`src/rtl/msrv32_wb_port_arbiter.sv`:
```
// Shares the integer register file write port between the WB pipeline stage (priority)
// and a FIFO of long-latency-unit results. Optional starvation guard: WB_STARVE_GUARD_EN.
module msrv32_wb_port_arbiter #(
  parameter int unsigned DEPTH      = 2,
  parameter int unsigned MAX_STARVE = 4
) (
  input  logic                     clk_in,
  input  logic                     rst_in,
  input  logic                     flush_in,
  input  logic                     rf_wr_en_reg_in,
  input  logic [4:0]               rd_addr_reg_in,
  input  logic [31:0]              rd_data_reg_in,
  input  logic                     lu_valid_in,
  input  logic [4:0]               lu_rd_addr_in,
  input  logic [31:0]              lu_data_in,
  output logic                     lu_ready_out,
  output logic                     wr_en_integer_file_out,
  output logic [4:0]               wr_addr_out,
  output logic [31:0]              wr_data_out,
  output logic                     stall_out,
  output logic [$clog2(DEPTH):0]   lu_pending_out
);

  localparam int unsigned AW = $clog2(DEPTH);
  localparam int unsigned CW = AW + 1;

  logic [4:0]    r_mem_addr [DEPTH];
  logic [31:0]   r_mem_data [DEPTH];
  logic [AW-1:0] r_wptr;
  logic [AW-1:0] r_rptr;
  logic [CW-1:0] r_count;

  logic w_full;
  logic w_empty;
  logic w_stall;
  logic w_pipe_wr;
  logic w_pop;
  logic w_push;

  assign w_full    = (r_count == CW'(DEPTH));
  assign w_empty   = (r_count == '0);
  assign w_pipe_wr = ~rst_in & rf_wr_en_reg_in & ~flush_in & ~w_stall;
  assign w_pop     = ~rst_in & ~w_pipe_wr & ~w_empty;

  // Ready comes from the registered count only, so a full FIFO never pushes on a pop cycle.
  assign lu_ready_out   = ~rst_in & ~w_full;
  assign w_push         = lu_valid_in & lu_ready_out;
  assign lu_pending_out = r_count;
  assign stall_out      = w_stall;

  // Write port select: pipeline first, FIFO head in idle slots; x0 writes keep the slot.
  always_comb begin
    wr_en_integer_file_out = 1'b0;
    wr_addr_out            = '0;
    wr_data_out            = '0;
    if (w_pipe_wr) begin
      wr_en_integer_file_out = (rd_addr_reg_in != 5'd0);
      wr_addr_out            = rd_addr_reg_in;
      wr_data_out            = rd_data_reg_in;
    end else if (w_pop) begin
      wr_en_integer_file_out = (r_mem_addr[r_rptr] != 5'd0);
      wr_addr_out            = r_mem_addr[r_rptr];
      wr_data_out            = r_mem_data[r_rptr];
    end
  end

  always_ff @(posedge clk_in) begin
    if (w_push) begin
      r_mem_addr[r_wptr] <= lu_rd_addr_in;
      r_mem_data[r_wptr] <= lu_data_in;
    end
  end

  always_ff @(posedge clk_in) begin
    if (rst_in) begin
      r_wptr  <= '0;
      r_rptr  <= '0;
      r_count <= '0;
    end else begin
      if (w_push) r_wptr <= AW'(r_wptr + AW'(1));
      if (w_pop)  r_rptr <= AW'(r_rptr + AW'(1));
      case ({w_push, w_pop})
        2'b10:   r_count <= CW'(r_count + CW'(1));
        2'b01:   r_count <= CW'(r_count - CW'(1));
        default: r_count <= r_count;
      endcase
    end
  end

`ifdef WB_STARVE_GUARD_EN
  logic [3:0] r_starve;
  logic       r_stall;
  logic       w_blocked;

  assign w_blocked = ~w_empty & ~w_pop;
  assign w_stall   = r_stall;

  // Count consecutive blocked cycles; the MAX_STARVE-th one forces a one-cycle stall.
  always_ff @(posedge clk_in) begin
    if (rst_in) begin
      r_starve <= '0;
      r_stall  <= 1'b0;
    end else if (w_blocked) begin
      r_starve <= 4'(r_starve + 4'd1);
      r_stall  <= (r_starve == 4'(MAX_STARVE - 1));
    end else begin
      r_starve <= '0;
      r_stall  <= 1'b0;
    end
  end
`else
  assign w_stall = 1'b0;
`endif

endmodule
```
`config.mk`:
```
export PLATFORM = asap7
export DESIGN_NAME = msrv32_wb_port_arbiter
export DESIGN_NICKNAME = d
export VERILOG_FILES = /design/src/rtl/msrv32_wb_port_arbiter.sv
export SDC_FILE = /design/constraint.sdc
export NUM_CORES = 1
export LEC_CHECK = 0
export BUFFER_PORTS_ARGS = -buffer_cell BUFx2_ASAP7_75t_R
export CAP_MARGIN = 10
export CORE_MARGIN = 0.5
export CORE_UTILIZATION = 30
export CORNER = BC
export CTS_BUF_LIST = BUFx8_ASAP7_75t_R
export DETAILED_ROUTE_END_ITERATION = 10
export PLACE_DENSITY = 0.63
export SYNTH_ARGS = -nofsm -noshare
export SYNTH_HDL_FRONTEND = slang
export SYNTH_SLANG_ARGS = --single-unit
```
`constraint.sdc`:
```
# times in ps, capacitances in fF
create_clock -name clk_in -period 170 [get_ports clk_in]
set_input_delay 8.5 -clock clk_in [delete_from_list [all_inputs] [get_ports clk_in]]
set_output_delay 8.5 -clock clk_in [all_outputs]
set_load 0.5 [all_outputs]
```
Word-level counts from Yosys, hierarchy flattened
Memories as Yosys holds them, arrays and structs flattened. A register that Yosys moved wholly into a read port is not among the register bits.
Cells that the tools add are included.
{"block": "op_classes", "n_addsub": 4, "n_eq_ne": 3, "mux": 13, "bitwise_logic": 11, "n_reduce_logical": 4}
{"operator": "2-to-1 mux 32 bit", "n": 2}
{"operator": "2-to-1 mux 5 bit", "n": 2}
{"operator": "nonzero test 5 bit", "n": 2}
{"operator": "2-to-1 mux 1 bit", "n": 8}
{"operator": "AND 1 bit", "n": 6}
{"operator": "inverter 1 bit", "n": 5}
{"operator": "equality test 2 bit, second input constant", "n": 2}
{"operator": "case mux 2 bit (2 select lines)", "n": 1}
{"operator": "adder 1 bit, second input constant", "n": 2}
{"operator": "adder 2 x 1 -> 2 bit, second input constant", "n": 1}
{"operator": "equality test 2 x 1 -> 1 bit, second input constant", "n": 1}
{"operator": "logical NOT 2 bit", "n": 1}
{"operator": "nonzero test 2 bit", "n": 1}
{"operator": "subtractor 2 x 1 -> 2 bit, second input constant", "n": 1}
{"block": "totals", "regBits": 4, "mem_bits_rw": 74, "inputBits": 79, "output_inout_bits": 42, "wordCells": 40, "mem_count": 2}
{"name": "r_mem_data", "depth": 2, "word_bits": 32, "read_ports": 1, "rd_ports_with_merged_regs": 1, "write_ports": 1, "line_no": "28", "text": "logic [31:0] r_mem_data [DEPTH];"}
{"name": "r_mem_addr", "depth": 2, "word_bits": 5, "read_ports": 1, "rd_ports_with_merged_regs": 1, "write_ports": 1, "line_no": "27", "text": "logic [4:0] r_mem_addr [DEPTH];"}

Logic depth before layout (Yosys ltp)
Gate-level depths: netlist of the first run.
{"block": "depth", "depth_word": 8, "mapped_depth": 7, "ltp_nobuf": 4}

Least setup slack after synthesis of the first run
OpenSTA, ideal clock, no wires.
{"block": "synth_path", "path_kind": "reg2reg", "from": "reg r_count[0], in the netlist lu_pending_out[0]", "to": "mem r_mem_addr[1][0]", "setup_ps": 15.0, "arrival_time_ps": 154.6, "required_time_ps": 155.0, "slack_ps": 0.4, "path_stages_with_launch": 8, "n_path_buf": 3, "synth_period_minus_slack_ps": 169.6, "path_cell_list": "DFFHQNx1 -> INVx3 -> OA211x2 -> BUFx6f -> NAND2x2 -> BUFx6f -> BUFx4f -> AO21x2"}
{"block": "synth_between", "elab_chain_len": 6}
{"element": "start, declared", "line_no": "31", "text": "logic [CW-1:0] r_count;"}
{"element": "start signal, assigned", "line_no": "83", "text": "2'b10: r_count <= CW'(r_count + CW'(1));"}
{"element": "start signal, assigned", "line_no": "84", "text": "2'b01: r_count <= CW'(r_count - CW'(1));"}
{"element": "start signal, assigned", "line_no": "85", "text": "default: r_count <= r_count;"}
{"element": "equality test 2 bit", "line_no": "40", "text": "assign w_full = (r_count == CW'(DEPTH));"}
{"element": "inverter 1 bit", "line_no": "46", "text": "assign lu_ready_out = ~rst_in & ~w_full;"}
{"element": "AND 1 bit", "line_no": "46"}
{"element": "AND 1 bit", "line_no": "47", "text": "assign w_push = lu_valid_in & lu_ready_out;"}
{"element": "2-to-1 mux 1 bit", "line_no": "68", "text": "if (w_push) begin"}
{"element": "2-to-1 mux 1 bit (not written as such)", "line_no": "69", "text": "r_mem_addr[r_wptr] <= lu_rd_addr_in;"}
{"element": "end, declared", "line_no": "27"}
No other way between the ends.

Worst setup path in the final report of the first run
{"block": "layout_path", "from": "reg r_count[0], in the netlist lu_pending_out[0]", "to": "out wr_data_out[31]"}
{"block": "layout_between", "elab_chain_len": 5}
{"element": "logical NOT 2 bit", "line_no": "41", "text": "assign w_empty = (r_count == '0);"}
{"element": "inverter 1 bit", "line_no": "43", "text": "assign w_pop = ~rst_in & ~w_pipe_wr & ~w_empty;"}
{"element": "AND 1 bit", "line_no": "43"}
{"element": "2-to-1 mux 32 bit", "line_no": "60", "text": "end else if (w_pop) begin"}
{"element": "2-to-1 mux 32 bit", "line_no": "56", "text": "if (w_pipe_wr) begin"}
{"element": "end, declared", "line_no": "19", "text": "output logic [31:0] wr_data_out,"}
No other way between the ends.

==> results.md, run 1 <==
Global route:
- The first global-routing pass estimated approximately 2200 µm of wire.
- The via count of the first global-routing pass came to 4940.
- In the global route stage, overall resource usage came out at 7.820%.
- Summed over all layers, the global routing overflow is 0.
- Entering global routing, the biggest net connects 38 pins.

Critical path:
- The delay of the slowest critical-path stage is 40 ps.
- The largest individual stage delay along the critical path comes from the cell DFFHQNx1.
- The cell repeated most along the worst path is BUFx3.
- Along the worst path, the maximum fanout reaches 11.
- At the worst endpoint, the arrival time is a little under 200 ps.
- The nature of the critical path endpoint is a primary output.
- The kind of start point of the critical path is a register.
- The family of cells with the greatest summed delay on the critical path is buffers and inverters.
- The critical path contains buffers and inverters numbering 4 combined.
- The kind of critical path is register to primary output.
- Data on the critical path is required at its endpoint by 162 ps.
- Walking the worst path, the cells encountered are BUFx3 -> AOI221x1 -> BUFx3 -> BUFx6f -> AO32x1 -> BUFx3.

Timing:
- The final critical path takes up 118.0% of the cycle.
- For this run, the top clock speed supported by timing is roughly 5000 MHz.
- The max-slew violation count came to 0.
- The routed design could run at a clock period as short as 200.7 ps.
- The hold violation count in the final report is 0.
- The relative slew slack is just under 80%.
- The setup violation total in the final timing report is 39.
- In the post-route analysis, the smallest setup slack over all paths is -30.66 ps.
- The final-layout worst hold slack is 2.062 ps.
- Setup repair after global routing could not meet its margin everywhere.
- The worst clock skew is approximately 2.3 ps.
- The worst-margin pin slew is 70.97 ps.

Route:
- After detailed routing, the wire length on M2 is around 560 µm.
- In this run the remaining antenna-violating nets after routing total 0.
- After the first detailed-routing iteration, the DRC count stood at 84.
- The number of remaining DRC errors is 0.
- The routed length on M3 is 751 µm.
- Across all layers, the routed design uses 5047 vias.
- The top metal layer carrying routed signals is M5.
- The total wire length after detailed routing is 1485 µm.
- The average vias per placed instance is 6.563.
- The number of iterations in the first detailed-routing pass is 2.
- Detailed routing placed a total of 135 µm of wire on M4.
- After detailed routing, the average wire length per cell comes to 1.931 µm.

Clock tree:
- The clock latency on the worst-skew pair is 42 ps.
- The buffer depth of the longest clock path is 2.
- TritonCTS built the clock tree.
- The clock tree synthesis step divided the H-tree into 3 levels.
- The number of buffers added by the clock tree synthesis step is 9.
- After clock tree synthesis, the clock-pin slew on the worst setup and hold paths is roughly 13 ps.
- The tree built by TritonCTS fans out to 79 sinks.
- The cell at the root of the clock tree is BUFx8.

Status:
- The run finished, with violations left.
- The checks that failed: setup timing.

Synth:
- By count the netlist is led by 79 x DFFHQNx1, 72 x NAND2x1, 64 x AO21x1.
- The mean instance size in the synthesized netlist is 0.1268 µm².
- Ranked by total cell area, the synthesized netlist is headed by DFFHQNx1 40%, NAND2x1 11%, AO21x1 9.8%.
- For this run, asynchronously set or reset flops after synthesis account for 0%.
- The library cell occupying the most area in the post-synthesis netlist is DFFHQNx1.
- The number of cells produced by synthesis is 452.
- For this run, the number of Yosys warnings is 1.
- In this run the cell area of the synthesized design comes to 57.33 µm².
- The number of nets handed over by synthesis was approximately 530.
- The leading cell type by number of instances after synthesis is DFFHQNx1.
- The proportion of synthesized chip area in sequential cells is 40.18%.
- The most used flip-flop cell after synthesis is DFFHQNx1.
- The synthesis-stage register bit count is 79.
- The share of synthesized area in the top cell type comes to 40.18%.
- Synthesis instantiated 33 different standard cells from the library.

Cells and area:
- With fillers left out, the area of the finished cells amounts to 78.54 µm².
- The core utilization of the finished layout is 41.42%.
- The number of nets in the layout is 741.
- 0 antenna diodes ended up in the layout.
- Relative to the synthesized area, the layout overhead comes to 37.00%.
- The post-route netlist has ~43% of its cells at a drive strength greater than 1.

Power:
- In this run the power spent charging and discharging nets is around 680 µW.
- The analysis attributes to cell leakage a power of 0.04831 µW.
- The power density over the cells is 28470 nW/µm².
- In this run switching power makes up 30.48% of total power.
- Cell internal power was estimated by the tool at 1555 µW.
- After layout, the design draws a total of 2236 µW.
- The sequential power share is 48.3%.
- The clock network burns between 20% and 30% of the power.
- The worst-case IR drop observed on VDD is 8934 µV.
- The part of the power in combinational logic is 27.2%.

Floorplan:
- The core region is 189.6 µm².
- In this run the core area contains 51 standard-cell rows.
- The width of the chip is about 15 µm.
- For this configuration, the core starts out at a cell density of approximately 30%.
- The die outline height is 14.82 µm.
- The I/O pin count is 121.
- The die area is between 200 and 250 µm².

Flow run:
- Across the run, the number of max-cap violations was 0.

Placement:
- The placed wire-length estimate is approximately 940 µm.
- Input and output buffers added on the ports amount to between 100 and 150.
- Summing all placed instances gives a cell area of 67.16 µm².
- The last weighted congestion value of the routability-driven placer is between 0.5 and 0.6.

Worst hold path:
- The class of the tightest hold or removal check is primary input to register.
[worst min-delay path, delay by kind of cell]
| kind | cells | cell delay, ps |
|---|---|---|
| AOI/OAI and AO/OA | 1 | 12 |
| buffers and inverters | 2 | 23 |
| and+or+nand+nor | 1 | 11 |
[power groups by stage]
| stage | Clock (µW) | Combinational, µW | Sequential, µW |
|---|---|---|---|
| detailed placement | 0 | 524 | 1100 |
| CTS | 551 | 591 | 1080 |
| global route | 575 | 637 | 1090 |
| finish | 547 | 609 | 1080 |
| floorplan | 0 | 420 | 1090 |
| global placement | 0 | 518 | 1100 |
[final cells by class]
class                      count  area (µm²)
tap                          102       2.974
sequential                    79       23.07
fill                         961       111.1
inverter                      46       2.114
clock buffer                   9       1.575
tie                            1     0.04374
timing repair buffer         239       19.90
multi-input combinational    286       28.29
clock inverter                 7      0.5832
[layout by cell type, fill, tap and decap left out, drive strengths merged]
cell / n
TIELO: 1
AO22: 1
OR2: 1
BUF: 248
AND2: 4
NOR2: 1
AND5: 2
OAI21: 2
AOI21: 37
DFFHQN: 79
AO32: 37
OA211: 2
INV: 53
OR3: 1
AO21: 77
AOI211: 1
OR5: 1
NOR3: 1
NAND2: 73
OR4: 1
OA21: 3
AND3: 40
AOI221: 1
[through the flow]
stage | setup TNS (ps) | instances | worst slack [ps]
floorplan | 0 | 452 | 0.4012
global placement | 0 | 654 | 4.357
detailed placement | 0 | 654 | 3.112
CTS | -958.0 | 757 | -30.17
global route | -1314 | 769 | -38.16
finish | -993.7 | 769 | -30.66
[sequential cells by signal (all words and copies together), names as in the netlist, named ones only]
| register | flops |
|---|---|
| r_wptr | 1 |
| r_mem_addr | 10 |
| lu_pending_out | 2 |
| r_mem_data | 64 |
| r_rptr | 1 |
[metal layers]
metal,global-route usage [%],up-vias
M1,-,1985
M2,16.21,2682
M3,16.29,309
M4,3.425,71
M5,2.035,0
M6,0,0
M7,0,-
[cells by family after synthesis]
kind of cell / after synthesis / share of synthesized area (%)
DFF: 79 / 40.18
buffers and inverters: 86 / 10.78
and+or+nand+nor: 125 / 19.58
AOI/OAI and AO/OA: 161 / 29.37
other: 1 / 0.07630
[path summary, 6_finish.rpt]
check	start	to	slack (ps)	cells past startpoint
worst max-delay path	lu_pending_out[0]	wr_data_out[31]	-31	6
worst min-delay path	lu_data_in[10]	r_mem_data[1][10]	2	4
worst max register to register	lu_pending_out[0]	r_mem_data[1][22]	-0.04	8
worst min register to register	r_mem_addr[0][3]	r_mem_addr[0][3]	46	2
[repair_timing]
item | CTS | global route
cloned | 3 | 5
setup buffers | 6 | 6
endpoints found under the setup margin | 38 | 109
gates resized for setup | 45 | 19
pin swaps | 2 | 14
endpoints found under the hold margin | 78 | 2
hold buffers | 78 | 2
No activity file was read; power rests on OpenSTA's default activity.
==> run 2, diff against run 1 <==
Settings changed: PLACE_DENSITY 0.63 to 0.61.
Clock period 170 ps to 250 ps, I/O delays scaled along.
==> results.md, run 2 (same netlist as run 1, synthesis figures left out) <==
Floorplan:
- The die outline height is 14.82 µm.
- The I/O pin count is around 120.
- After floorplanning, the core was divided into 51 placement rows.
- The die area is 219.7 µm².
- The starting density of the core is 30.23%.
- The core region is roughly 190 µm².
- The width of the chip is 14.82 µm.

Critical path:
- The kind of start point of the critical path is a register.
- The endpoint identified for the worst register-to-register timing path is r_wptr.
- The internal reg-to-reg setup slack is 54 ps.
- The arrival time of the worst setup path is 202 ps.
- For this run, the slowest stage of the critical path takes 44 ps.
- The number of cells on the worst reg-to-reg path is 5.
- For this design, the slowest cell found on the critical path is DFFHQNx1.
- The worst setup path is captured at a primary output.
- The highest net fanout along the worst path is 38.
- The worst endpoint required time is 238 ps.
- The signal on the critical path passes through BUFx6f -> AND2x2 -> AO21x1 -> OAI21x1 -> AO22x1 -> BUFx2.
- The start of the worst register-to-register path is lu_pending_out[0].
- The worst setup path is of the register to primary output kind.

Route:
- The total wire length after detailed routing is 1285 µm.
- After detailed routing, the number of remaining DRC violations is 0.
- The wire length per cell after detailed routing is 1.753 µm.
- For this block, the initial DRC count from the detailed router was 53.
- The total number of vias is 4749.
- Once detail routing completed, the nets flagged for antenna violations numbered 0.
- Detailed routing placed a total of 628 µm of wire on M3.
- The wire length on M4 is 108 µm.
- The average vias per placed instance is ~6.5.
- The first detailed-routing pass ran for 2 iterations.
- The wire length on M2 is 504 µm.

Cells and area:
- The total of fill cells in the finished design is approximately 960.
- The top cell types in the final layout, fill and taps aside, are 194 x BUFx2, 78 x DFFHQNx1, 72 x NAND2x1, 64 x AO21x1, 46 x INVx1.
- The library cell used most frequently in the layout, excluding fill and tap cells, is BUFx2.
- The number of antenna diodes in the final layout is 0.
- The number of flip-flops in the largest register is 64.
- The final cell count without fillers is 733.
- The core utilization of the finished layout is 38.68%.
- Of the cells placed in the final design, the portion with a size suffix greater than 1 is 38.67%.
- The number of nets in the layout is ~710.
- r_mem_data holds more flip-flops than any other register.
- The layout-stage area growth over the synthesis result is 27.92%.

Timing:
- Setup violations remaining at the end of the flow were counted as 0.
- The final critical-path share of the clock period is ~86%.
- The worst pin sits at a relative slew slack of 66.82%.
- Setup repair after global routing left no endpoint under its margin.
- The max-slew violation count is 0.
- On the final layout, the worst clock skew is roughly 1.9 ps.
- The worst-margin pin slew is 106.2 ps.
- The hold violation count in the final report is 0.
- The maximum clock frequency is 4655 MHz.
- Subtracting the final worst setup slack from the clock period gives 214.8 ps.
- The sum of negative setup slack is 0 ps.
- Setup slack closes at 35.20 ps.

Clock tree:
- At the later pin of the worst-skew pair, clock insertion delay measures 40 ps.
- The number of hold buffers added after cts is 75.
- The post-cts repair resize count is 0.
- The post-CTS repair timing setup buffer count is 0.
- The H-tree depth is 3.
- For this design, the sink count on the clock tree is 79.
- The number of buffers added by the clock tree synthesis step is 9.
- The clock transition time at the flip-flop clock pins of the worst setup and hold paths is between 10 and 15 ps.
- The cell at the root of the clock tree is BUFx8.
- The buffer depth of the longest clock path is 2.
- TritonCTS built the clock tree.

Status:
- The flow ran to the end, and the final reports show no timing, DRC or antenna violations.

Placement:
- The number of placed cells counting well taps is 644.
- The wire-length estimate of the detail-placed layout is 873.2 µm.
- In this run the tool buffered the top-level ports with 119 buffer cells.
- Timing analysis after detailed placement gives a worst setup slack of 52.13 ps.
- The last weighted congestion value of the routability-driven placer is 0.5314.

Worst hold path:
- The cell count of the worst hold path is 3.
- The path with the worst hold slack has its endpoint at lu_pending_out[1].
- The path class of the tightest hold or removal check is primary input to register.
- The worst hold path begins at lu_valid_in.

Global route:
- Entering global routing, the biggest net connects 39 pins.
- The via count of the first global-routing pass is 4657.
- The total grt overflow is 0.
- The global-route usage over all layers is 7.265%.
- The global-route wire length before repair is 2089 µm.

Flow run:
- The number of violations of the max-capacitance limit is 0.

Power:
- The peak ir drop on the vdd network is 4227 µV.
- The power density over the cells is between 15000 and 20000 nW/µm².
- For this design the static power due to leakage is roughly 0.042 µW.
run 2: changes by cell type in the layout (fill, tap and decap cells not counted), moves of 2 or more:
cell     before  now
BUFx2       169  194
INVx5         3    0
BUFx3        50    8
INVx3         5    1
INVx2         1    3
BUFx12f       3    0
INVx1        43   46
BUFx4f        2    0
BUFx6f       15    3
run 2: through the flow:
| step | hold WS (ps) | power [µW] | area [µm²] |
|---|---|---|---|
| floorplan | 16.08 | 1024 | 57.33 |
| CTS | 3.348 | 1443 | 73.34 |
| global placement | 29.29 | 1091 | 66.05 |
| global route | 4.731 | 1483 | 73.34 |
| detailed placement | 29.45 | 1095 | 66.05 |
| finish | 5.126 | 1435 | 73.34 |
run 2: power by group:
part	internal, µW	leakage, µW	switching (µW)
logic	204	0.0285	169
registers	646	0.0124	86.7
clock network	168	0.00148	161
total	1020	0.0424	417
run 2: area by class of cell:
class                      count  area (µm²)  area share, %
sequential                    79       23.05          31.43
clock inverter                 5      0.2479         0.3380
multi-input combinational    286       28.07          38.27
clock buffer                   9       1.575          2.147
tie                            1     0.04374        0.05964
timing repair buffer         205       15.28          20.83
inverter                      46       2.100          2.863
tap                          102       2.974          4.056
run 2: per-layer routing:
| layer | GRT usage, % | part of all wire (%) |
|---|---|---|
| M4 | 2.930 | 8.4 |
| M7 | 0 | 0 |
| M3 | 14.81 | 49 |
| M5 | 2.182 | 3.4 |
| M6 | 0 | 0 |
| M2 | 15.40 | 39 |
run 2: how the worst max path moves through the flow:
stage	cells after the start	slack, ps	endpoint
final	6	35	wr_en_integer_file_out
after global routing	4	25	wr_data_out[20]
after CTS	6	32	wr_en_integer_file_out
after detailed placement	4	52	r_mem_data[1][23]
after global placement	5	54	r_wptr
after floorplan	7	80	r_mem_addr[1][0]
run 2: critical path: cells and delay by family (launching register included):
kind	cells	cell delay, ps
buf+inv	2	46
compound gates	3	46
flops	1	44
simple gates	1	23
==> run 3, diff against run 2 <==
Settings changed: CORE_UTILIZATION 30 to 59, HOLD_SLACK_MARGIN set to 12.0, PLACE_DENSITY 0.61 to 0.95.
==> results.md, run 3 (same netlist as run 1, synthesis figures left out) <==
Status:
- The run finished with clean final reports.

Clock tree:
- The clock latency on the worst-skew pair is between 40 and 50 ps.
- Clock tree synthesis inserted a total of 9 buffers.
- Counting every sink on the clock net gives 79.
- The number of hold buffers added after cts is 116.
- The clock transition time at the flip-flop clock pins of the worst setup and hold paths is 15 ps.
- Post-CTS repair changed the size of 0 cells.
- The tree is rooted in a BUFx8.
- The H-tree was split into 3 levels.
- The buffer depth of the longest clock path is 2.
- The clock tree from TritonCTS is done.
- The post-CTS repair timing setup buffer count is 0.

Power:
- The power density over the cells is a little over 20000 nW/µm².
- The peak ir drop on the vdd network is 7761 µV.
- In this run the static leakage power is 0.04448 µW.

Route:
- For this run, design rule violations remaining after detail routing come to 0.
- After detailed routing, the wire length on M2 is about 420 µm.
- The total wire length after detailed routing is 1368 µm.
- The number of design-rule violations left by the first detailed-router iteration is 124.
- The number of iterations in the first detailed-routing pass is 4.
- After detailed routing, the average wire length per cell comes to 1.839 µm.
- The routed length on M3 is between 700 and 800 µm.
- The detailed router placed approximately 5200 vias in this run.
- In the routed layout, each cell is associated on average with a via count of 6.937.
- Wire segments on M4 add up to 160 µm in the final route.
- In this run the remaining antenna-violating nets after routing total 0.

Global route:
- Global routing finished with a remaining overflow of 0.
- The global routing usage on M2 is 29.16%.
- The pin count of the biggest net entering global routing is 72.
- Global routing consumed, on the M3 layer, a little under a third of the routing resources.
- Global routing used under 10% of the available M4 tracks.
- The global-route usage over all layers is 14.23%.
- The most used routing layer is M3.
- The first global-routing pass estimated about 2200 µm of wire.
- The via count of the first global-routing pass was 5126.

Timing:
- The worst-margin pin slew is 149.9 ps.
- Based on the critical path, the design can be clocked at up to 4184 MHz.
- The sum of negative setup slack is 0 ps.
- The hold violation count in the final report was 0.
- The max-slew violation count is 0.
- The final period demand of the worst path is 239.0 ps.
- The worst clock skew is 3.214 ps.
- After layout, the worst path uses 95.61% of the clock period.
- The setup violation total in the final timing report is 0.
- The worst pin sits at a relative slew slack of 53.15%.
- Setup repair after global routing left no endpoint under its margin.

Worst hold path:
- The path with the worst hold slack has its endpoint at r_rptr.
- The cell count of the worst hold path is 4.
- In this run the most critical hold path is launched from rst_in.
- The class of the tightest hold or removal check is primary input to register.

Cells and area:
- The total of fill cells in the finished design is between 400 and 500.
- The final cell count without fillers is between 700 and 800.
- The register with the most flip-flops in the layout has 64 of them.
- The total non-filler cell area in the finished layout is 75.85 µm².
- The most common cell after layout, fill and taps aside is BUFx2.
- The number of antenna cells inserted is 0.
- In the final layout, the share of cells above drive strength 1 is 42.71%.
- The final layout contains ~750 nets.
- Leaving out fill and tap cells, the most frequent cells in the layout are 235 x BUFx2, 78 x DFFHQNx1, 72 x NAND2x1, 64 x AO21x1, 44 x INVx1.
- The register containing the most flip-flops in the final layout is r_mem_data.
- The layout-stage area growth over the synthesis result is 32.30%.

Floorplan:
- During I/O placement, the number of pins put on the boundary was 121.
- The area inside the core boundary is 95.00 µm².
- The die outline height is 10.86 µm.
- The die covers 117.9 µm².
- The width of the chip is ~11 µm.
- The initialized floorplan defines 36 standard-cell rows.
- The starting density of the core is 60.34%.

Placement:
- After detailed placement, the total cell area comes to 65.22 µm².
- The congestion estimate from routability-driven global placement came to 0.5313.
- The number of port buffers is 119.
- The number of placed instances, taps included, is between 600 and 700.
- The placed wire-length estimate is 811.5 µm.

Critical path:
- The internal reg-to-reg setup slack is 11 ps.
- The kind of start point of the critical path is a register.
- STA puts the critical path data arrival time at 272 ps.
- The number of cells on the worst reg-to-reg path is 6.
- The capturing point of the worst reg2reg path is r_mem_data[0][24].
- In this run the critical register-to-register path is launched from lu_pending_out[0].
- The highest net fanout along the worst path is 71.
- STA puts the critical path data required time at 283 ps.
- The nature of the critical path endpoint is a register.
- The kind of critical path is register to register.

Flow run:
- The number of violations of the max-capacitance limit is 0.
==> run 3: cell count changes in the layout (fill, tap and decap cells not counted) <==
cell,change
INVx3,+1
BUFx2,+41
BUFx6f,-2
INVx1,-2
BUFx24,+1
INVx4,+2
BUFx8,+1
BUFx3,-1
==> run 3: critical path: stages (launching register included) <==
cell and delay, ps:
DFFHQNx1 55, INVx3 9, OA211x2 37, BUFx24 29, AOI21x1 23, AO21x1 15, BUFx2 14
==> run 3: where the power goes <==
part,switching [µW],internal (µW)
registers,90.2,646
logic,188,239
clock network,183,191
==> run 3: routing by layer <==
| layer | vias to the layer above | share of wire [%] |
|---|---|---|
| M4 | 85 | 12 |
| M6 | 0 | 0 |
| M5 | 0 | 4.5 |
| M3 | 438 | 53 |
| M7 | - | 0 |
| M1 | 1995 | - |
| M2 | 2643 | 31 |
==> run 3: worst max-delay path by stage <==
stage	start	to	slack (ps)	depth (start not counted)
after floorplan	lu_pending_out[0]	r_mem_addr[1][0]	80	7
after global placement	lu_pending_out[0]	r_mem_data[1][25]	54	4
after detailed placement	lu_pending_out[0]	r_mem_data[1][24]	52	4
after CTS	register	wr_addr_out[3]	36	6
after global routing	register	wr_addr_out[3]	30	6
final	lu_pending_out[0]	r_mem_data[0][24]	11	6
==> run 3: through the flow <==
step / setup slack (ps) / hold slack (ps) / power (µW) / utilization [%]
after floorplan: 80.40 / 16.08 / 1024 / -
after global placement: 54.17 / 29.18 / 1087 / 68.65
after detailed placement: 51.72 / 29.25 / 1098 / 68.65
after CTS: 36.29 / 13.79 / 1524 / 79.83
after global routing: 29.87 / 15.94 / 1572 / 79.83
final: 10.97 / 15.75 / 1538 / 79.83
==> run 3: layout make-up <==
type                            instances  area (µm²)  area share [%]
Tie cell                                1     0.04374         0.05767
Inverter                               46       2.085           2.749
Clock inverter                          6      0.4228          0.5575
Sequential cell                        79       23.05           30.39
Multi-Input combinational cell        286       28.07           37.00
Tap cell                               72       2.100           2.768
Clock buffer                           10       1.750           2.307
Timing Repair Buffer                  244       18.33           24.16
